This design was run with modified .lib files in place of the original ASAP7 PDK's. Gate delays, capacitances and power were changed (see the excerpt below), so these are not the results of the original ASAP7. The PDK's .lef, .gds and wire RC files are unchanged.

`src/rtl/mig_app_sequencer_if.sv`:
```
// Command/response and MIG application-interface bundle for mig_app_sequencer.
// The master modport is the sequencer; the slave modport is its environment (requester plus MIG).
interface mig_app_sequencer_if #(
   parameter int ADDR_W = 29,
   parameter int DATA_W = 128
);
   logic                  init_calib_complete;

   logic                  req_valid;
   logic                  req_ready;
   logic                  req_wr;
   logic [ADDR_W-1:0]     req_addr;
   logic [DATA_W-1:0]     req_wdata;
   logic [DATA_W/8-1:0]   req_wmask;

   logic                  rsp_valid;
   logic                  rsp_ready;
   logic                  rsp_wr;
   logic                  rsp_err;
   logic [DATA_W-1:0]     rsp_rdata;

   logic [ADDR_W-1:0]     app_addr;
   logic [2:0]            app_cmd;
   logic                  app_en;
   logic                  app_rdy;
   logic [DATA_W-1:0]     app_wdf_data;
   logic [DATA_W/8-1:0]   app_wdf_mask;
   logic                  app_wdf_wren;
   logic                  app_wdf_end;
   logic                  app_wdf_rdy;
   logic [DATA_W-1:0]     app_rd_data;
   logic                  app_rd_data_valid;

   modport master (
      input  init_calib_complete,
      input  req_valid, req_wr, req_addr, req_wdata, req_wmask,
      output req_ready,
      output rsp_valid, rsp_wr, rsp_err, rsp_rdata,
      input  rsp_ready,
      output app_addr, app_cmd, app_en, app_wdf_data, app_wdf_mask, app_wdf_wren, app_wdf_end,
      input  app_rdy, app_wdf_rdy, app_rd_data, app_rd_data_valid
   );

   modport slave (
      output init_calib_complete,
      output req_valid, req_wr, req_addr, req_wdata, req_wmask,
      input  req_ready,
      input  rsp_valid, rsp_wr, rsp_err, rsp_rdata,
      output rsp_ready,
      input  app_addr, app_cmd, app_en, app_wdf_data, app_wdf_mask, app_wdf_wren, app_wdf_end,
      output app_rdy, app_wdf_rdy, app_rd_data, app_rd_data_valid
   );
endinterface

```
`src/rtl/mig_app_sequencer.sv`:
```
// One-at-a-time command sequencer in front of the MIG 7-series application interface,
// with independent app_rdy / app_wdf_rdy handshakes, a held response port and a read timeout.
module mig_app_sequencer #(
   parameter int ADDR_W      = 29,
   parameter int DATA_W      = 128,
   parameter int TIMEOUT_W   = 16,
   parameter int TIMEOUT_CYC = 4096
) (
   input  logic                 ui_clk,
   input  logic                 ui_clk_sync_rst,
   mig_app_sequencer_if.master  bus
);

   localparam int MASK_W = DATA_W / 8;
   localparam logic [TIMEOUT_W-1:0] TIMEOUT_LAST = TIMEOUT_W'(TIMEOUT_CYC - 1);

   typedef enum logic [1:0] {S_IDLE, S_CMD, S_RDWAIT, S_RESP} state_t;

   state_t                state_q, state_nxt;
   logic                  app_en_q, app_en_nxt;
   logic                  wren_q, wren_nxt;
   logic                  req_ready_q, req_ready_nxt;
   logic                  rsp_valid_q, rsp_valid_nxt;
   logic                  rsp_wr_q, rsp_wr_nxt;
   logic                  rsp_err_q, rsp_err_nxt;
   logic [DATA_W-1:0]     rsp_rdata_q, rsp_rdata_nxt;
   logic [TIMEOUT_W-1:0]  cnt_q, cnt_nxt;

   logic                  op_wr_q;
   logic [ADDR_W-1:0]     addr_q;
   logic [2:0]            cmd_q;
   logic [DATA_W-1:0]     wdata_q;
   logic [MASK_W-1:0]     wmask_q;

   logic accept;
   logic cmd_done;
   logic wdf_done;
   logic timeout_hit;

   assign accept      = (state_q == S_IDLE) && bus.req_valid && req_ready_q;
   // A handshake is complete once it has been seen (flag already low) or is seen this cycle.
   assign cmd_done    = !app_en_q || bus.app_rdy;
   assign wdf_done    = !wren_q || bus.app_wdf_rdy;
   assign timeout_hit = (cnt_q == TIMEOUT_LAST);

   always_ff @(posedge ui_clk) begin
      if (ui_clk_sync_rst) begin
         state_q     <= S_IDLE;
         app_en_q    <= 1'b0;
         wren_q      <= 1'b0;
         req_ready_q <= 1'b0;
         rsp_valid_q <= 1'b0;
         rsp_wr_q    <= 1'b0;
         rsp_err_q   <= 1'b0;
         rsp_rdata_q <= '0;
         cnt_q       <= '0;
      end else begin
         state_q     <= state_nxt;
         app_en_q    <= app_en_nxt;
         wren_q      <= wren_nxt;
         req_ready_q <= req_ready_nxt;
         rsp_valid_q <= rsp_valid_nxt;
         rsp_wr_q    <= rsp_wr_nxt;
         rsp_err_q   <= rsp_err_nxt;
         rsp_rdata_q <= rsp_rdata_nxt;
         cnt_q       <= cnt_nxt;
      end
   end

   always_ff @(posedge ui_clk) begin
      if (accept) begin
         op_wr_q <= bus.req_wr;
         addr_q  <= bus.req_addr;
         cmd_q   <= bus.req_wr ? 3'b000 : 3'b001;
         wdata_q <= bus.req_wdata;
         wmask_q <= bus.req_wmask;
      end
   end

   always_comb begin
      state_nxt = state_q;
      case (state_q)
         S_IDLE:   if (accept) state_nxt = S_CMD;
         S_CMD: begin
            if (op_wr_q) begin
               if (cmd_done && wdf_done) state_nxt = S_RESP;
            end else if (cmd_done) begin
               state_nxt = bus.app_rd_data_valid ? S_RESP : S_RDWAIT;
            end
         end
         S_RDWAIT: if (bus.app_rd_data_valid || timeout_hit) state_nxt = S_RESP;
         S_RESP:   if (bus.rsp_ready) state_nxt = S_IDLE;
         default:  state_nxt = S_IDLE;
      endcase
   end

   always_comb begin
      app_en_nxt    = app_en_q;
      wren_nxt      = wren_q;
      rsp_valid_nxt = rsp_valid_q;
      rsp_wr_nxt    = rsp_wr_q;
      rsp_err_nxt   = rsp_err_q;
      rsp_rdata_nxt = rsp_rdata_q;
      cnt_nxt       = cnt_q;
      req_ready_nxt = (state_nxt == S_IDLE) && bus.init_calib_complete;
      case (state_q)
         S_IDLE: begin
            if (accept) begin
               app_en_nxt = 1'b1;
               wren_nxt   = bus.req_wr;
            end
         end
         S_CMD: begin
            app_en_nxt = app_en_q && !bus.app_rdy;
            wren_nxt   = wren_q && !bus.app_wdf_rdy;
            if (op_wr_q) begin
               if (cmd_done && wdf_done) begin
                  rsp_valid_nxt = 1'b1;
                  rsp_wr_nxt    = 1'b1;
                  rsp_err_nxt   = 1'b0;
                  rsp_rdata_nxt = '0;
               end
            end else if (cmd_done) begin
               // Data may already arrive alongside app_rdy; take it and skip the wait state.
               if (bus.app_rd_data_valid) begin
                  rsp_valid_nxt = 1'b1;
                  rsp_wr_nxt    = 1'b0;
                  rsp_err_nxt   = 1'b0;
                  rsp_rdata_nxt = bus.app_rd_data;
               end else begin
                  cnt_nxt = '0;
               end
            end
         end
         S_RDWAIT: begin
            cnt_nxt = cnt_q + TIMEOUT_W'(1);
            if (bus.app_rd_data_valid) begin
               rsp_valid_nxt = 1'b1;
               rsp_wr_nxt    = 1'b0;
               rsp_err_nxt   = 1'b0;
               rsp_rdata_nxt = bus.app_rd_data;
            end else if (timeout_hit) begin
               rsp_valid_nxt = 1'b1;
               rsp_wr_nxt    = 1'b0;
               rsp_err_nxt   = 1'b1;
               rsp_rdata_nxt = '0;
            end
         end
         S_RESP: begin
            if (bus.rsp_ready) rsp_valid_nxt = 1'b0;
         end
         default: ;
      endcase
   end

   assign bus.req_ready    = req_ready_q;
   assign bus.rsp_valid    = rsp_valid_q;
   assign bus.rsp_wr       = rsp_wr_q;
   assign bus.rsp_err      = rsp_err_q;
   assign bus.rsp_rdata    = rsp_rdata_q;
   assign bus.app_en       = app_en_q;
   assign bus.app_addr     = addr_q;
   assign bus.app_cmd      = cmd_q;
   assign bus.app_wdf_wren = wren_q;
   assign bus.app_wdf_data = wdata_q;
   assign bus.app_wdf_mask = wmask_q;
   assign bus.app_wdf_end  = 1'b1;

endmodule

```
`src/flat_wrapper.sv`:
```
// flat-port wrapper written by rule: the top's interface ports become plain ports
module mig_app_sequencer_flat 
#(
   parameter int ADDR_W      = 29,
   parameter int DATA_W      = 128,
   parameter int TIMEOUT_W   = 16,
   parameter int TIMEOUT_CYC = 4096
)
  (ui_clk, ui_clk_sync_rst, bus_init_calib_complete, bus_req_valid, bus_req_wr, bus_req_addr, bus_req_wdata, bus_req_wmask, bus_req_ready, bus_rsp_valid, bus_rsp_wr, bus_rsp_err, bus_rsp_rdata, bus_rsp_ready, bus_app_addr, bus_app_cmd, bus_app_en, bus_app_wdf_data, bus_app_wdf_mask, bus_app_wdf_wren, bus_app_wdf_end, bus_app_rdy, bus_app_wdf_rdy, bus_app_rd_data, bus_app_rd_data_valid);
  mig_app_sequencer_if #(.ADDR_W(ADDR_W), .DATA_W(DATA_W)) bus_i ();
  input  logic ui_clk;
  input  logic ui_clk_sync_rst;
  input wire logic [$bits(bus_i.init_calib_complete)-1:0] bus_init_calib_complete;
  input wire logic [$bits(bus_i.req_valid)-1:0] bus_req_valid;
  input wire logic [$bits(bus_i.req_wr)-1:0] bus_req_wr;
  input wire logic [$bits(bus_i.req_addr)-1:0] bus_req_addr;
  input wire logic [$bits(bus_i.req_wdata)-1:0] bus_req_wdata;
  input wire logic [$bits(bus_i.req_wmask)-1:0] bus_req_wmask;
  output wire logic [$bits(bus_i.req_ready)-1:0] bus_req_ready;
  output wire logic [$bits(bus_i.rsp_valid)-1:0] bus_rsp_valid;
  output wire logic [$bits(bus_i.rsp_wr)-1:0] bus_rsp_wr;
  output wire logic [$bits(bus_i.rsp_err)-1:0] bus_rsp_err;
  output wire logic [$bits(bus_i.rsp_rdata)-1:0] bus_rsp_rdata;
  input wire logic [$bits(bus_i.rsp_ready)-1:0] bus_rsp_ready;
  output wire logic [$bits(bus_i.app_addr)-1:0] bus_app_addr;
  output wire logic [$bits(bus_i.app_cmd)-1:0] bus_app_cmd;
  output wire logic [$bits(bus_i.app_en)-1:0] bus_app_en;
  output wire logic [$bits(bus_i.app_wdf_data)-1:0] bus_app_wdf_data;
  output wire logic [$bits(bus_i.app_wdf_mask)-1:0] bus_app_wdf_mask;
  output wire logic [$bits(bus_i.app_wdf_wren)-1:0] bus_app_wdf_wren;
  output wire logic [$bits(bus_i.app_wdf_end)-1:0] bus_app_wdf_end;
  input wire logic [$bits(bus_i.app_rdy)-1:0] bus_app_rdy;
  input wire logic [$bits(bus_i.app_wdf_rdy)-1:0] bus_app_wdf_rdy;
  input wire logic [$bits(bus_i.app_rd_data)-1:0] bus_app_rd_data;
  input wire logic [$bits(bus_i.app_rd_data_valid)-1:0] bus_app_rd_data_valid;
  assign bus_i.init_calib_complete = bus_init_calib_complete;
  assign bus_i.req_valid = bus_req_valid;
  assign bus_i.req_wr = bus_req_wr;
  assign bus_i.req_addr = bus_req_addr;
  assign bus_i.req_wdata = bus_req_wdata;
  assign bus_i.req_wmask = bus_req_wmask;
  assign bus_req_ready = bus_i.req_ready;
  assign bus_rsp_valid = bus_i.rsp_valid;
  assign bus_rsp_wr = bus_i.rsp_wr;
  assign bus_rsp_err = bus_i.rsp_err;
  assign bus_rsp_rdata = bus_i.rsp_rdata;
  assign bus_i.rsp_ready = bus_rsp_ready;
  assign bus_app_addr = bus_i.app_addr;
  assign bus_app_cmd = bus_i.app_cmd;
  assign bus_app_en = bus_i.app_en;
  assign bus_app_wdf_data = bus_i.app_wdf_data;
  assign bus_app_wdf_mask = bus_i.app_wdf_mask;
  assign bus_app_wdf_wren = bus_i.app_wdf_wren;
  assign bus_app_wdf_end = bus_i.app_wdf_end;
  assign bus_i.app_rdy = bus_app_rdy;
  assign bus_i.app_wdf_rdy = bus_app_wdf_rdy;
  assign bus_i.app_rd_data = bus_app_rd_data;
  assign bus_i.app_rd_data_valid = bus_app_rd_data_valid;
  mig_app_sequencer #(.ADDR_W(ADDR_W), .DATA_W(DATA_W), .TIMEOUT_W(TIMEOUT_W), .TIMEOUT_CYC(TIMEOUT_CYC)) u_core (.ui_clk(ui_clk), .ui_clk_sync_rst(ui_clk_sync_rst), .bus(bus_i));
endmodule
```
`config.mk`:
```
export PLATFORM = asap7
export DESIGN_NAME = mig_app_sequencer_flat
export DESIGN_NICKNAME = d
export VERILOG_FILES = /design/src/rtl/mig_app_sequencer_if.sv /design/src/rtl/mig_app_sequencer.sv /design/src/flat_wrapper.sv
export SDC_FILE = /design/constraint.sdc
export NUM_CORES = 1
export LEC_CHECK = 0
export BUFFER_PORTS_ARGS = -buffer_cell BUFx2_ASAP7_75t_R
export CAP_MARGIN = 20
export CORE_ASPECT_RATIO = 0.9
export CORE_UTILIZATION = 40
export CORNER = WC
export CTS_CLUSTER_SIZE = 28
export DETAILED_ROUTE_END_ITERATION = 10
export HOLD_SLACK_MARGIN = 8.0
export PLACE_DENSITY = 0.66
export SETUP_SLACK_MARGIN = 40.0
export SLEW_MARGIN = 20
export SYNTH_ARGS = -nofsm -noshare
export SYNTH_HDL_FRONTEND = slang
export SYNTH_SLANG_ARGS = --single-unit
export TNS_END_PERCENT = 10
export WC_NLDM_LIB_FILES = /design/modified/asap7sc7p5t_AO_RVT_SS_nldm_211120.lib /design/modified/asap7sc7p5t_INVBUF_RVT_SS_nldm_220122.lib /design/modified/asap7sc7p5t_OA_RVT_SS_nldm_211120.lib /design/modified/asap7sc7p5t_SIMPLE_RVT_SS_nldm_211120.lib /design/modified/asap7sc7p5t_SEQ_RVT_SS_nldm_220123.lib
```
`constraint.sdc`:
```
# times in ps, capacitances in fF
create_clock -name ui_clk -period 915 [get_ports ui_clk]
set_input_delay 274.5 -clock ui_clk [delete_from_list [all_inputs] [get_ports ui_clk]]
set_output_delay 274.5 -clock ui_clk [all_outputs]
set_load 1 [all_outputs]
```
`asap7_excerpts/config.mk`:
```
# Excerpt of asap7/config.mk
# The design's config.mk overrides what is set with ?=.
export DONT_USE_CELLS          = *x1p*_ASAP7* *xp*_ASAP7*
export DONT_USE_CELLS          += SDF* ICG*
export IO_PLACER_H             ?= M4
export IO_PLACER_V             ?= M5
export MIN_ROUTING_LAYER       ?= M2
export MIN_CLK_ROUTING_LAYER   ?= M4
export MAX_ROUTING_LAYER       ?= M7
```
`asap7_excerpts/tech.lef`:
```
# Excerpt of asap7/lef/asap7_tech_1x_201209.lef
LAYER M2
  TYPE ROUTING ;
  DIRECTION HORIZONTAL ;
  WIDTH 0.018 ;
  PITCH 0.045 0.036 ;
END M2
LAYER M3
  TYPE ROUTING ;
  DIRECTION VERTICAL ;
  PITCH 0.036 ;
  WIDTH 0.018 ;
END M3
LAYER M4
  TYPE ROUTING ;
  DIRECTION HORIZONTAL ;
  PITCH 0.048 ;
  WIDTH 0.024 ;
END M4
LAYER M5
  TYPE ROUTING ;
  DIRECTION VERTICAL ;
  PITCH 0.048 ;
  WIDTH 0.024 ;
END M5
LAYER M6
  TYPE ROUTING ;
  DIRECTION HORIZONTAL ;
  PITCH 0.064 ;
  WIDTH 0.032 ;
END M6
LAYER M7
  TYPE ROUTING ;
  DIRECTION VERTICAL ;
  PITCH 0.064 ;
  WIDTH 0.032 ;
  TYPE ROUTING ;
  DIRECTION VERTICAL ;
END M7
# Excerpt of asap7/lef/asap7sc7p5t_28_R_1x_220121a.lef
SITE asap7sc7p5t
  CLASS CORE ;
  SIZE 0.054 BY 0.270 ;
END asap7sc7p5t
```
`asap7_excerpts/setRC.tcl`:
```
# Excerpt of asap7/setRC.tcl
# kohm/um and fF/um, for estimates until the routed wires are extracted.
set_layer_rc -layer M2 -resistance 4.62311E-02 -capacitance 1.84542E-01
set_layer_rc -layer M3 -resistance 3.63251E-02 -capacitance 1.53955E-01
set_layer_rc -layer M4 -resistance 2.03083E-02 -capacitance 1.89434E-01
set_layer_rc -layer M5 -resistance 1.93005E-02 -capacitance 1.71593E-01
set_layer_rc -layer M6 -resistance 1.18619E-02 -capacitance 1.76146E-01
set_layer_rc -layer M7 -resistance 1.25311E-02 -capacitance 1.47030E-01
set_wire_rc -signal -resistance 3.23151E-02 -capacitance 1.73323E-01
set_wire_rc -clock -resistance 5.13971E-02 -capacitance 1.44549E-01
```
`asap7_excerpts/modified/cells.lib`:
```
/* modified .lib: these are not the original PDK's values */
/* Excerpt of the modified library that the flow read. Cells: for some kinds of gate, the type with
   the most total area after synthesis of the first run. Some cells of the worst setup path after
   layout of the first run are included. Delay tables are given for some arcs of that path, cut to
   the rows and columns near its slews and loads. Of an arc's conditions, only those that set its
   delay on the path are kept. Further tables are examples, with their first few index points only.
   Units and nominal conditions, the same in each file, are given once. Everything else is left out.
   */
/* /design/modified/asap7sc7p5t_AO_RVT_SS_nldm_211120.lib (modified) */
library (asap7sc7p5t_AO_RVT_SS_nldm_211120) {
  delay_model : table_lookup;
  capacitive_load_unit (1,ff);
  leakage_power_unit : "1pW";
  time_unit : "1ps";
  voltage_unit : "1V";
  nom_voltage : 0.63;
  lu_table_template (delay_template_7x7_x1) {
    variable_1 : input_net_transition;
    variable_2 : total_output_net_capacitance;
  }
  cell (AO21x1_ASAP7_75t_R) {
    area : 0.08748;
    leakage_power () {
      value : 638.228;
    }
    pin (Y) {
      direction : output;
      function : "(A1 * A2) + (B)";
      timing () {
        related_pin : "A1";
        timing_sense : positive_unate;
        timing_type : combinational;
        cell_rise (delay_template_7x7_x1) {
          index_1 ("5, 10");
          index_2 ("0.72, 1.44");
          values ( \
            "16.926, 20.5277", \
            "17.7921, 21.396" \
          );
        }
      }
    }
    pin (A1) {
      direction : input;
      capacitance : 0.540231;
    }
    pin (A2) {
      direction : input;
      capacitance : 0.554665;
    }
    pin (B) {
      direction : input;
      capacitance : 0.555598;
    }
  }
}
/* /design/modified/asap7sc7p5t_INVBUF_RVT_SS_nldm_220122.lib (modified) */
library (asap7sc7p5t_INVBUF_RVT_SS_nldm_211120) {
  lu_table_template (delay_template_7x7_x1) {
    variable_1 : input_net_transition;
    variable_2 : total_output_net_capacitance;
  }
  power_lut_template (power_template_7x7_x1) {
    variable_1 : input_transition_time;
    variable_2 : total_output_net_capacitance;
  }
  cell (BUFx2_ASAP7_75t_R) {
    area : 0.0729;
    leakage_power () {
      value : 942.95;
    }
    pin (Y) {
      direction : output;
      function : "A";
    }
    pin (A) {
      direction : input;
      capacitance : 0.572345;
    }
  }
  cell (BUFx6f_ASAP7_75t_R) {
    area : 0.1458;
    pin (Y) {
      direction : output;
      function : "A";
      timing () {
        related_pin : "A";
        timing_sense : positive_unate;
        timing_type : combinational;
        cell_fall (delay_template_7x7_x1) {
          index_1 ("40, 80");
          index_2 ("5.76, 11.52, 23.04, 46.08");
          values ( \
            "44.9606, 51.419, 62.8725, 84.7726", \
            "56.9069, 63.7507, 75.4683, 97.3814" \
          );
        }
      }
    }
    pin (A) {
      direction : input;
      capacitance : 1.26474;
    }
  }
  cell (INVx1_ASAP7_75t_R) {
    area : 0.04374;
    leakage_power () {
      value : 289.935;
    }
    pin (Y) {
      direction : output;
      function : "!A";
      timing () {
        related_pin : "A";
        timing_sense : negative_unate;
        timing_type : combinational;
        cell_fall (delay_template_7x7_x1) {
          index_1 ("160, 320");
          index_2 ("1.44, 2.88, 5.76");
          values ( \
            "37.2893, 51.0785, 71.9714", \
            "50.5749, 69.9493, 99.1363" \
          );
        }
      }
      internal_power () {
        related_pin : "A";
        rise_power (power_template_7x7_x1) {
          index_1 ("5, 10, 20");
          index_2 ("0.72, 1.44");
          values ( \
            "0.0853318, 0.0866491", \
            "0.0828925, 0.0847701", \
            "0.0800974, 0.0813956" \
          );
        }
      }
    }
    pin (A) {
      direction : input;
      capacitance : 0.601917;
    }
  }
}
/* /design/modified/asap7sc7p5t_OA_RVT_SS_nldm_211120.lib (modified) */
library (asap7sc7p5t_OA_RVT_SS_nldm_211120) {
  lu_table_template (delay_template_7x7_x1) {
    variable_1 : input_net_transition;
    variable_2 : total_output_net_capacitance;
  }
  power_lut_template (power_template_7x7_x1) {
    variable_1 : input_transition_time;
    variable_2 : total_output_net_capacitance;
  }
  cell (OA21x2_ASAP7_75t_R) {
    area : 0.10206;
    pin (Y) {
      direction : output;
      function : "(A1 * B) + (A2 * B)";
      timing () {
        related_pin : "A2";
        timing_sense : positive_unate;
        timing_type : combinational;
        cell_fall (delay_template_7x7_x1) {
          index_1 ("80, 160, 320");
          index_2 ("5.76, 11.52, 23.04");
          values ( \
            "44.8778, 54.4658, 72.3549", \
            "53.8882, 63.7232, 81.8584", \
            "66.0769, 76.1746, 94.369" \
          );
        }
      }
    }
    pin (A1) {
      direction : input;
      capacitance : 0.461705;
    }
    pin (A2) {
      direction : input;
      capacitance : 0.488632;
    }
    pin (B) {
      direction : input;
      capacitance : 0.478447;
    }
  }
  cell (OAI21x1_ASAP7_75t_R) {
    area : 0.11664;
    leakage_power () {
      value : 878.237;
    }
    pin (Y) {
      direction : output;
      function : "(!A1 * !A2) + (!B)";
      timing () {
        related_pin : "B";
        timing_sense : negative_unate;
        timing_type : combinational;
        when : "(!A1 * A2)";
        cell_rise (delay_template_7x7_x1) {
          index_1 ("10, 20, 40");
          index_2 ("0.72, 1.44");
          values ( \
            "6.30132, 7.83991", \
            "8.27001, 10.1421", \
            "10.9167, 13.5313" \
          );
        }
      }
      internal_power () {
        related_pin : "B";
        when : "(!A1 * A2)";
        rise_power (power_template_7x7_x1) {
          index_1 ("5, 10");
          index_2 ("0.72, 1.44, 2.88");
          values ( \
            "0.231679, 0.234577, 0.237121", \
            "0.227561, 0.230453, 0.234554" \
          );
        }
      }
    }
    pin (A1) {
      direction : input;
      capacitance : 0.925416;
    }
    pin (A2) {
      direction : input;
      capacitance : 0.78693;
    }
    pin (B) {
      direction : input;
      capacitance : 1.0508;
    }
  }
}
/* /design/modified/asap7sc7p5t_SIMPLE_RVT_SS_nldm_211120.lib (modified) */
library (asap7sc7p5t_SIMPLE_RVT_SS_nldm_211120) {
  lu_table_template (delay_template_7x7_x1) {
    variable_1 : input_net_transition;
    variable_2 : total_output_net_capacitance;
  }
  cell (AND2x2_ASAP7_75t_R) {
    area : 0.08748;
    leakage_power () {
      value : 1400.25;
    }
    pin (Y) {
      direction : output;
      function : "(A * B)";
      timing () {
        related_pin : "A";
        timing_sense : positive_unate;
        timing_type : combinational;
        cell_fall (delay_template_7x7_x1) {
          index_1 ("40, 80, 160");
          index_2 ("5.76, 11.52, 23.04");
          values ( \
            "62.8091, 79.4124, 111.592", \
            "77.0971, 93.7422, 125.911", \
            "96.7564, 113.782, 145.992" \
          );
        }
      }
    }
    pin (A) {
      direction : input;
      capacitance : 0.425121;
    }
    pin (B) {
      direction : input;
      capacitance : 0.465869;
    }
  }
  cell (NAND2x1_ASAP7_75t_R) {
    area : 0.08748;
    leakage_power () {
      value : 407.96;
    }
    pin (Y) {
      direction : output;
      function : "(!A) + (!B)";
      timing () {
        related_pin : "A";
        timing_sense : negative_unate;
        timing_type : combinational;
        cell_rise (delay_template_7x7_x1) {
          index_1 ("5, 10");
          index_2 ("0.72, 1.44");
          values ( \
            "17.2097, 22.6666", \
            "19.1, 24.6038" \
          );
        }
      }
    }
    pin (A) {
      direction : input;
      capacitance : 1.18387;
    }
    pin (B) {
      direction : input;
      capacitance : 1.18329;
    }
  }
  cell (NOR2x1_ASAP7_75t_R) {
    area : 0.08748;
    leakage_power () {
      value : 473.385;
    }
    pin (Y) {
      direction : output;
      function : "(!A * !B)";
      timing () {
        related_pin : "A";
        timing_sense : negative_unate;
        timing_type : combinational;
        cell_rise (delay_template_7x7_x1) {
          index_1 ("5, 10");
          index_2 ("0.72, 1.44, 2.88");
          values ( \
            "12.8291, 17.1072, 25.57", \
            "14.3307, 18.6405, 27.1381" \
          );
        }
      }
    }
    pin (A) {
      direction : input;
      capacitance : 0.874391;
    }
    pin (B) {
      direction : input;
      capacitance : 0.888758;
    }
  }
  cell (OR5x1_ASAP7_75t_R) {
    area : 0.11664;
    leakage_power () {
      value : 305.536;
    }
    pin (Y) {
      direction : output;
      function : "(A) + (B) + (C) + (D) + (E)";
      timing () {
        related_pin : "E";
        timing_sense : positive_unate;
        timing_type : combinational;
        cell_fall (delay_template_7x7_x1) {
          index_1 ("40, 80, 160");
          index_2 ("0.72, 1.44");
          values ( \
            "86.0123, 93.9392", \
            "91.8094, 99.7063", \
            "98.6968, 106.98" \
          );
        }
      }
    }
    pin (A) {
      direction : input;
      capacitance : 0.50238;
    }
    pin (B) {
      direction : input;
      capacitance : 0.452129;
    }
    pin (C) {
      direction : input;
      capacitance : 0.450522;
    }
    pin (D) {
      direction : input;
      capacitance : 0.451853;
    }
    pin (E) {
      direction : input;
      capacitance : 0.490537;
    }
  }
  cell (TIEHIx1_ASAP7_75t_R) {
    area : 0.04374;
    leakage_power () {
      value : 0.417552;
    }
    pin (H) {
      direction : output;
      function : "1";
    }
  }
  cell (XOR2x2_ASAP7_75t_R) {
    area : 0.16038;
    leakage_power () {
      value : 1415.36;
    }
    pin (Y) {
      direction : output;
      function : "(A * !B) + (!A * B)";
      timing () {
        related_pin : "A";
        timing_sense : positive_unate;
        timing_type : combinational;
        when : "!B";
        cell_rise (delay_template_7x7_x1) {
          index_1 ("5, 10, 20");
          index_2 ("1.44, 2.88");
          values ( \
            "31.1007, 36.8492", \
            "32.4721, 38.2083", \
            "34.8345, 40.5705" \
          );
        }
      }
    }
    pin (A) {
      direction : input;
      capacitance : 1.11838;
    }
    pin (B) {
      direction : input;
      capacitance : 1.18953;
    }
  }
}
/* /design/modified/asap7sc7p5t_SEQ_RVT_SS_nldm_220123.lib (modified) */
library (asap7sc7p5t_SEQ_RVT_SS_nldm_220123) {
  lu_table_template (delay_template_7x7) {
    variable_1 : input_net_transition;
    variable_2 : total_output_net_capacitance;
  }
  power_lut_template (passive_power_template_7x1) {
    variable_1 : input_transition_time;
  }
  cell (DFFHQNx1_ASAP7_75t_R) {
    area : 0.2916;
    leakage_power () {
      value : 1133.37;
    }
    pin (QN) {
      direction : output;
      function : "IQN";
      timing () {
        related_pin : "CLK";
        timing_sense : non_unate;
        timing_type : rising_edge;
        cell_rise (delay_template_7x7) {
          index_1 ("20, 40, 80");
          index_2 ("5.76, 11.52, 23.04");
          values ( \
            "113.328, 150.562, 223.027", \
            "119.986, 157.225, 229.704", \
            "130.144, 167.374, 239.837" \
          );
        }
      }
    }
    pin (CLK) {
      direction : input;
      capacitance : 0.415373;
      internal_power () {
        when : "(!D * !QN)";
        fall_power (passive_power_template_7x1) {
          index_1 ("5, 10");
          values ( \
            "0.446789, 0.444707" \
          );
        }
      }
    }
    pin (D) {
      direction : input;
      capacitance : 0.487995;
    }
    ff (IQN,IQNN) {
      clocked_on : "CLK";
      next_state : "!D";
    }
  }
}
```
# results with the modified .lib
* Use of the excerpt's cells after synthesis of the first run
** Instances and area
- DFFHQNx1 :: number 327, total area 95.353 sq um
- INVx1 :: number 448, total area 19.596 sq um
- OAI21x1 :: number 139, total area 16.213 sq um
- AO21x1 :: number 181, total area 15.834 sq um
- AND2x2 :: number 177, total area 15.484 sq um
- OR5x1 :: number 130, total area 15.163 sq um
- BUFx2 :: number 120, total area 8.748 sq um
- NOR2x1 :: number 16, total area 1.400 sq um
- NAND2x1 :: number 10, total area 0.875 sq um
- OA21x2 :: number 6, total area 0.612 sq um
- XOR2x2 :: number 2, total area 0.321 sq um
- BUFx6f :: number 1, total area 0.146 sq um
- TIEHIx1 :: number 1, total area 0.044 sq um
- types not in the excerpt (17) :: number 207, total area 19.173 sq um
- total :: number 1765, total area 208.961 sq um

* Slew, load and delay along the final worst setup path of the first run
With extracted wires. A load is pins plus wire; the timer also models wire resistance, so a delay can differ from the table's value at that load.
** Launch
- Path kind :: register -> register
- Clock arrival at the launching flip-flop :: 151.4 ps
** Arcs
- DFFHQNx1 :: pins CLK->QN, edges rise->rise, input wire delay 0.0 ps, input transition 27.0 ps, load capacitance 12.69 fF, arc delay 159.5 ps
- INVx1 :: pins A->Y, edges rise->fall, input wire delay 1.9 ps, input transition 195.9 ps, load capacitance 1.63 fF, arc delay 42.2 ps
- AND2x2 :: pins A->Y, edges fall->fall, input wire delay 0.1 ps, input transition 48.6 ps, load capacitance 13.51 fF, arc delay 86.9 ps
- OA21x2 :: pins A2->Y, edges fall->fall, input wire delay 0.9 ps, input transition 91.4 ps, load capacitance 6.24 fF, arc delay 46.5 ps
- BUFx12f :: pins A->Y, edges fall->fall, input wire delay 1.1 ps, input transition 28.4 ps, load capacitance 22.69 fF, arc delay 43.9 ps
- BUFx12f :: pins A->Y, edges fall->fall, input wire delay 8.3 ps, input transition 43.4 ps, load capacitance 22.78 fF, arc delay 49.1 ps
- BUFx6f :: pins A->Y, edges fall->fall, input wire delay 9.9 ps, input transition 47.0 ps, load capacitance 22.12 fF, arc delay 59.9 ps
- OR5x1 :: pins E->Y, edges fall->fall, input wire delay 8.5 ps, input transition 62.9 ps, load capacitance 1.15 fF, arc delay 94.0 ps
- OAI21x1 :: pins B->Y, edges fall->rise, input wire delay 0.1 ps, input transition 37.1 ps, load capacitance 0.74 fF, arc delay 10.6 ps
** End of the path
- Data arrival time :: 774.9 ps
- Required time :: 1039.4 ps
- Slack :: 264.5 ps

# results with the modified .lib
==> results.cfg, run 1 <==
[power_and_ir_drop]
p_per_area_nw_per_um2 = 6092
leakage_nw = 1619
irDropWorstVdd_uv = 2466

[synthesis]
yosysTopAreaCell = DFFHQNx1
synthDistinctLibCells = 30
synth_top_cells_by_area = DFFHQNx1 (46%), INVx1 (9.4%), OAI21x1 (7.8%)
ys.flop_type = DFFHQNx1
avgSynthCellArea_sq_um = 0.1184
syn_area_sq_um = 209.0
synth-seq-cells = 327
async_flop_share_pct = 0
ys_seq_area_share_pct = 45.63
yosysWarnings = 1
synth_top_cell_area_share_pct = 45.63
netlist_instances = 1765

[placed_design]
port-buffer-count = 617
globalplace.congestion = 0.5878
dp_hpwl_microns = 4281

[cts]
cts_buffer_depth = 3
ctsHoldBuffers = 0
cts_tree = built
cts_setup_buffers = 0
clk_latency_ps = 151
clock-sinks = 327
clkTransAtPathRegs_ps = 27
cts_made_buffers = 18
htreeDepth = 1
cts_resized = 0
ctsRootBufferMaster = BUFx8

[timing]
worstMarginPinSlew_ps = 262.3
rsz0062_at_grt = no
setup_viol = 0
relSlewSlack_pct = 18.03
fin_crit_ps = 650.5
hold_ws_ps = 82.88
finalCritPeriodShare_pct = 71.09
finalMaxSlewViolations = 0
fmax_mhz = 1537
fin_skew_ps = 14.80
tns_ps = 0
finalHoldViolCount = 0

[route]
firstDrtPassIters = 4
dr_total_vias = 16296
drcViolationCount = 0
wl_microns = 5677
drtAntennaViolNets = 0
routed_via_density = 6.624
drt_iter0_drc = 430
wl_per_cell_microns = 2.308

[run_status]
outcome = complete, no violations

[layout]
layout_commonest_cell = BUFx2
areaGrowthSynthToFinish_pct = 24.25
layout.nets = 2600
fill_cells = 2609
drive_gt1_share_pct = 43.30
layout.cells.most_common_list = BUFx2 (622), INVx1 (448), DFFHQNx1 (327)
antenna_cells = 0

[critical_path]
worstPathCellList = INVx1 > AND2x2 > OA21x2 > BUFx12f > BUFx12f > BUFx6f > OR5x1 > OAI21x1
crit_path_max_incr_delay_ps = 160
cp.required_ps = 1039
crit_arrival_ps = 775
worst_path_max_delay_cell = DFFHQNx1
critical_path.top_delay_family = buffers and inverters
cpMostUsedCell = BUFx12f
cp_max_fo = 32
cp.buffers_inverters = 4
cp-end-kind = register
critical_path_class = reg -> reg
cp-start-kind = register

[floorplan]
rows = 80
dieArea_sq_um = 617.9
io_pins = 621
die_w_microns = 26.09
core-area_sq_um = 519.0
start_util_pct = 40.26
die_y_microns = 23.68

[global_route]
grt_pass1_wl_microns = 8434
grtUsageTotal_pct = 10.56
gr-total-overflow = 0
grt_max_degree = 131
first_global_vias = 15261

[run]
max-cap-violations = 0

[hold_path]
hp-class = reg -> reg
[per-layer routing]
layer	share of wire (%)	track usage, %	vias to the layer above	wire length [microns]
M1	-	-	6566	-
M2	35	22.51	8276	1992
M3	42	18.91	1085	2363
M4	15	6.394	369	866
M5	8.0	4.649	0	455
M6	0	0	0	0
M7	0	0	-	0
[cell usage after synthesis (2+ instances only)]
cell type,number
AO21x1,181
DFFHQNx1,327
AND2x2,177
AO32x1,2
OR4x1,6
OR3x1,18
OR2x2,135
OAI21x1,139
BUFx3,13
INVx1,448
BUFx2,120
XOR2x2,2
OA211x2,6
NAND2x1,10
OR5x1,130
NOR2x1,16
AND4x1,5
OA21x2,6
AOI21x1,9
AND3x1,5
[flip-flops by register name (all words and copies together) (netlist names)]
register,count
u_core.bus.app_addr,29
u_core.bus.app_cmd,1
u_core.bus.app_en,1
u_core.bus.app_wdf_data,128
u_core.bus.app_wdf_mask,16
u_core.bus.app_wdf_wren,1
u_core.bus.req_ready,1
u_core.bus.rsp_err,1
u_core.bus.rsp_rdata,128
u_core.bus.rsp_valid,1
u_core.bus.rsp_wr,1
u_core.cnt_q,16
u_core.op_wr_q,1
u_core.state_q,2
[area by class of cell]
| cell class | instances | area, sq um | area share, % |
|---|---|---|---|
| Multi-Input combinational cell | 853 | 83.78 | 32.27 |
| Tap cell | 160 | 4.666 | 1.797 |
| Tie cell | 3 | 0.1312 | 0.05054 |
| Sequential cell | 327 | 95.35 | 36.73 |
| Inverter | 448 | 19.60 | 7.548 |
| Clock inverter | 3 | 0.2333 | 0.08985 |
| Timing Repair Buffer | 639 | 48.95 | 18.85 |
| Clock buffer | 27 | 6.926 | 2.667 |
[worst paths after layout]
| path | start | endpoint | slack, ps | cells past startpoint |
|---|---|---|---|---|
| setup / recovery | u_core.state_q[1] | u_core.bus.rsp_rdata[88] | 265 | 8 |
| hold / removal | u_core.bus.app_wdf_data[19] | u_core.bus.app_wdf_data[19] | 83 | 2 |
| setup reg to reg | u_core.state_q[1] | u_core.bus.rsp_rdata[88] | 265 | 8 |
| hold reg to reg | u_core.bus.app_wdf_data[19] | u_core.bus.app_wdf_data[19] | 83 | 2 |
[cells by family (layout without fill, tap and decap cells)]
kind of cell | Yosys count | count (layout) | share of synthesized area, %
and+or+nand+nor | 504 | 504 | 23.04
xor gates and xnor gates | 2 | 2 | 0.1535
AOI/OAI and AO/OA | 347 | 347 | 16.90
DFF | 327 | 327 | 45.63
other | 2 | 3 | 0.04186
buffers and inverters | 583 | 1117 | 14.23
[worst reg2reg max path: cells and delay by family, from the launching register on]
kind / cells / stage delay [ps]
and+or+nand+nor: 2 / 189
AOI/OAI and AO/OA: 2 / 58
DFF: 1 / 160
buffers and inverters: 4 / 216
[per-stage QoR]
step / util, % / power (mW) / std cells / setup slack (ps) / area (sq um)
5_1_grt: 50.02 / 1.633 / 2460 / 256.4 / 259.6
3_5_place_dp: 48.33 / 1.260 / 2425 / 207.2 / 250.9
3_3_place_gp: 48.33 / 1.258 / 2425 / 215.5 / 250.9
2_1_floorplan: - / 1.027 / 1766 / 331.5 / 209.0
4_1_cts: 49.71 / 1.557 / 2455 / 283.3 / 258.0
6_report: 50.02 / 1.582 / 2460 / 264.5 / 259.6
[power by group]
group	internal, mW	switching [mW]	leakage [nW]
registers	0.551	0.0434	328
clock network	0.192	0.111	75.2
logic	0.372	0.310	1220
No activity file was read; power rests on OpenSTA's default activity.
==> inputs of run 2 (changes only) <==
Settings changed: PLACE_DENSITY 0.66 to 0.68.
Clock period 915 ps to 560 ps, I/O delays scaled along.
# results with the modified .lib
==> run 2 against run 1 <==
Against the previous run:
- design area up 1.3%
- count of clock-buffer cells in the layout down 2
- combinational power up 64%
- utilization up 0.65 points
- global-route usage about the same
- wire length up 1.2%
- via count up 2.1%
==> results.cfg, run 2 (synthesized netlist as in run 1, its figures left out) <==
[run_status]
outcome = complete, no violations

[cts]
ctsRootBufferMaster = BUFx8
clk_latency_ps = 153
clock-sinks = 327
cts_made_buffers = 18
clkTransAtPathRegs_ps = 29
cts_buffer_depth = 3
ctsHoldBuffers = 0
htreeDepth = 1
cts_tree = built

[floorplan]
core-area_sq_um = 519.0
die_y_microns = 23.68
start_util_pct = 40.26
die_w_microns = 26.09
rows = 80
io_pins = 621
dieArea_sq_um = 617.9

[route]
drcViolationCount = 0
dr_total_vias = 16634
firstDrtPassIters = 4
drtAntennaViolNets = 0
wl_microns = 5747
drt_iter0_drc = 361
routed_via_density = 6.670
wl_per_cell_microns = 2.304

[critical_path]
r2r_end = u_core.bus.rsp_valid
cp-start-kind = register
cp_max_fo = 43
worst_r2r_path_depth = 7
cp-startpoint = u_core.cnt_q[6]
crit_arrival_ps = 649
critical_path_class = reg -> reg
r2r_slack_ps = 41
cp.required_ps = 691
r2r-start = u_core.cnt_q[6]
cp-end-kind = register

[layout]
layout.nets = 2632
fin_cells = 2494
antenna_cells = 0
layout_commonest_cell = BUFx2
drive_gt1_share_pct = 44.13
fill_cells = 2620
layout.cells.most_common_list = BUFx2 (636), INVx1 (448), DFFHQNx1 (327)
areaGrowthSynthToFinish_pct = 25.85
fin_util_pct = 50.67

[placed_design]
port-buffer-count = 617
globalplace.congestion = 0.5817
place_inst = 2458
dp_hpwl_microns = 4394

[timing]
fin_skew_ps = 15.54
relSlewSlack_pct = 48.89
rsz0062_at_grt = yes
fin_crit_ps = 518.6
setup_viol = 0
finalCritPeriodShare_pct = 92.62
finalHoldViolCount = 0
tns_ps = 0
worstMarginPinSlew_ps = 163.6
fmax_mhz = 1928
finalMaxSlewViolations = 0

[hold_path]
whs_path_depth = 2
hp-start = bus_init_calib_complete
hp-class = in -> reg
min_to = u_core.bus.req_ready

[power_and_ir_drop]
leakage_nw = 1661
p_per_area_nw_per_um2 = 9860
irDropWorstVdd_uv = 4283

[global_route]
grt_max_degree = 120
first_global_vias = 15736
grtUsageTotal_pct = 10.57
gr-total-overflow = 0
grt_pass1_wl_microns = 8506

[run]
max-cap-violations = 0
==> run 2: cell types whose count changed in the layout (fill, tap and decap cells not counted), sizes merged <==
cell     change
BUF         +30
CKINVDC      +2
INV          +2
==> run 2: area by class of cell <==
cell class              instances  area [sq um]  share of cell area [%]
clock buffers                  25         6.707                   2.550
clock inverters                 7         1.166                  0.4435
inverters                     448         19.60                   7.451
multi-input cells             853         83.78                   31.86
flip-flops and latches        327         95.35                   36.26
well taps                     160         4.666                   1.774
tie cells                       3        0.1312                 0.04990
repair buffers                671         51.58                   19.62
==> run 2: how the worst max path moves through the flow <==
stage | to | depth (start not counted)
2_1_floorplan | u_core.bus.rsp_rdata[108] | 8
5_1_grt | u_core.bus.rsp_valid | 7
3_5_place_dp | u_core.bus.rsp_rdata[46] | 7
6_report | u_core.bus.rsp_valid | 7
3_3_place_gp | u_core.bus.rsp_rdata[42] | 7
4_1_cts | u_core.bus.rsp_rdata[85] | 6
==> run 2: repair_timing <==
item | in CTS | in global routing
resized for setup | 0 | 13
setup endpoints to repair | 0 | 99
setup buffers | 0 | 1
==> run 2: where the power goes <==
group          switching, mW  total [mW]  internal, mW
sequential            0.0699       0.971         0.900
combinational          0.509        1.12         0.609
clock                  0.192       0.503         0.311
==> run 2: metal layers <==
layer | wire length (microns) | vias to the layer above | track usage (%) | share of wire [%]
M7 | 0 | - | 0 | 0
M6 | 3 | 0 | 0 | 0.052
M5 | 424 | 2 | 4.192 | 7.4
M4 | 832 | 368 | 5.671 | 14
M3 | 2457 | 1132 | 19.46 | 43
M2 | 2029 | 8500 | 22.97 | 35
M1 | - | 6632 | - | -
==> run 2: through the flow <==
step	setup WS, ps	power (mW)	hold WS (ps)	instance area [sq um]
after global placement	28.66	2.102	82.72	254.4
after detailed placement	24.15	2.106	82.85	254.4
after global routing	30.93	2.676	35.12	263.0
after CTS	43.53	2.598	40.58	262.3
after floorplan	63.47	1.677	75.83	209.0
final	41.35	2.593	46.98	263.0
==> run 2: worst max-delay path, stage by stage (launching register included) <==
cell	delay (ps)
DFFHQNx1	101
OR5x1	109
NOR2x1	31
AOI211x1	25
BUFx6f	46
NOR2x1	29
BUFx6f	81
AO22x1	47
==> inputs of run 3 (changes only) <==
Settings changed: REMOVE_ABC_BUFFERS set to 1.
# results with the modified .lib
==> run 3 against run 2 <==
Against the previous run:
- register-to-register slack improved by 12 ps
- power rose by 0.34%
- count of clock-buffer cells in the layout rose by 3
- sequential power barely moved
- global-route usage rose by 0.10 points
- via count rose by 0.57%
- flip-flop and latch count did not move
- hold slack improved by 4.8 ps
- combinational power barely moved
- critical endpoint is now u_core.bus.rsp_rdata[41]
- largest cell class unchanged
- largest power group unchanged
==> results.cfg, run 3 (synthesized netlist as in run 1, its figures left out) <==
[placed_design]
dp_slack_ps = 34.24
port-buffer-count = 617
dp_hpwl_microns = 4444
globalplace.congestion = 0.6104

[run]
max-cap-violations = 0

[cts]
cts_tree = built
clk_latency_ps = 150
ctsRootBufferMaster = BUFx8
htreeDepth = 1
cts_made_buffers = 18
clkTransAtPathRegs_ps = 27
cts_buffer_depth = 3
clock-sinks = 327

[layout]
layout.nets = 2626
antenna_cells = 0
layout_commonest_cell = BUFx2
areaGrowthSynthToFinish_pct = 25.64
layout.cells.most_common_list = BUFx2 (632), INVx1 (448), DFFHQNx1 (326)
fill_cells = 2675
drive_gt1_share_pct = 44.07

[hold_path]
hp-class = in -> reg
whs_path_depth = 2
min_to = u_core.bus.req_ready
hp-start = bus_init_calib_complete

[critical_path]
cp.required_ps = 691
critical_path_class = reg -> reg
cp-end-kind = register
cp_max_fo = 47
r2r_end = u_core.bus.rsp_rdata[41]
worst_r2r_path_depth = 7
r2r_slack_ps = 53
crit_arrival_ps = 638
r2r-start = u_core.cnt_q[3]
cp-start-kind = register

[power_and_ir_drop]
comb_power_share_pct = 42.7
finalPower_mw = 2.602
switching_share_pct = 29.49
leakage_nw = 1657
cellInternalPower_mw = 1.833
clkPwrFrac_pct = 19.9
p_per_area_nw_per_um2 = 9910
irDropWorstVdd_uv = 3357
p_seq_share_pct = 37.3
p_switching_uw = 767.2

[floorplan]
rows = 80
dieArea_sq_um = 617.9
die_y_microns = 23.68
core-area_sq_um = 519.0
die_w_microns = 26.09
io_pins = 621
start_util_pct = 40.26

[global_route]
grt_max_degree = 82
grtUsageTotal_pct = 10.67
grt_pass1_wl_microns = 8499
first_global_vias = 15962
gr-total-overflow = 0

[route]
wl_per_cell_microns = 2.324
routed_via_density = 6.724
drtAntennaViolNets = 0
wl_microns = 5782
drcViolationCount = 0
dr_total_vias = 16729
wirelength_m2_microns = 1961
firstDrtPassIters = 4
wl_m4_microns = 616
wl_m3_microns = 2623
drt_iter0_drc = 300

[timing]
relSlewSlack_pct = 43.80
finalHoldViolCount = 0
setup_viol = 0
fmax_mhz = 1973
worstMarginPinSlew_ps = 179.8
fin_crit_ps = 506.9
finalCritPeriodShare_pct = 90.51
tns_ps = 0
fin_ws_ps = 53.12
finalMaxSlewViolations = 0
fin_skew_ps = 14.47
rsz0062_at_grt = no

[run_status]
outcome = complete, no violations
-- run 3: cell types whose count changed in the layout (fill, tap and decap cells not counted), sizes merged --
cell | previous run | this run
BUF | 696 | 693
INV | 453 | 451
CKINVDC | 2 | 1
-- run 3: metal layers --
layer,part of all wire [%],vias to the layer above,GRT usage (%)
M6,0,0,0
M3,45,1157,21.12
M7,0,-,0
M2,34,8434,21.98
M5,10,2,5.544
M1,-,6620,-
M4,11,516,3.827
-- run 3: stage by stage --
stage	util [%]	hold slack [ps]	instance area, sq um	std cells
floorplan	-	75.85	198.9	1631
global placement	48.90	82.82	253.8	2452
detailed placement	48.90	82.89	253.8	2452
CTS	50.44	45.10	261.8	2484
global route	50.58	40.62	262.5	2488
finish	50.58	51.73	262.5	2488
-- run 3: worst max-delay path by stage --
stage / from / endpoint / slack (ps) / depth (start not counted)
3_5_place_dp: bus_app_wdf_rdy / u_core.bus.rsp_rdata[82] / 34 / 7
2_1_floorplan: u_core.cnt_q[5] / u_core.bus.rsp_valid / -1117 / 5
4_1_cts: u_core.cnt_q[7] / u_core.bus.rsp_rdata[14] / 34 / 6
5_1_grt: u_core.cnt_q[7] / u_core.bus.rsp_rdata[22] / 36 / 7
3_3_place_gp: bus_app_wdf_rdy / u_core.bus.rsp_rdata[82] / 33 / 7
6_report: u_core.cnt_q[3] / u_core.bus.rsp_rdata[41] / 53 / 7
-- run 3: area by class of cell --
class / instances / area (sq um) / share of cell area, %
Sequential cell: 327 / 95.37 / 36.32
Clock buffer: 28 / 7.305 / 2.782
Clock inverter: 4 / 0.5686 / 0.2166
Inverter: 448 / 19.60 / 7.464
Multi-Input combinational cell: 853 / 83.84 / 31.93
Tie cell: 3 / 0.1312 / 0.04998
Timing Repair Buffer: 665 / 51.07 / 19.45
Tap cell: 160 / 4.666 / 1.777
-- run 3: power by group through the flow --
stage          Clock (mW)  Combinational (mW)  Sequential [mW]
2_1_floorplan           0               0.608            0.978
3_3_place_gp            0                1.10            0.993
3_5_place_dp            0                1.10            0.994
4_1_cts             0.524                1.11            0.972
5_1_grt             0.540                1.16            0.981
6_report            0.519                1.11            0.972
-- run 3: repair_timing --
action / in CTS / in global routing
setup buffers: 0 / 1
pin swaps: 0 / 1
hold buffers: 0 / 0
cloned: 0 / 3
gates resized for setup: 4 / 12
endpoints found under the setup margin: 96 / 129
-- run 3: worst max-delay path, cell delays in order (launching register included) --
cell      delay [ps]
DFFHQNx1          83
OR5x1            107
NOR2x1            42
AOI211x1          27
BUFx6f            45
BUFx10            59
OR5x1             94
OAI21x1           11
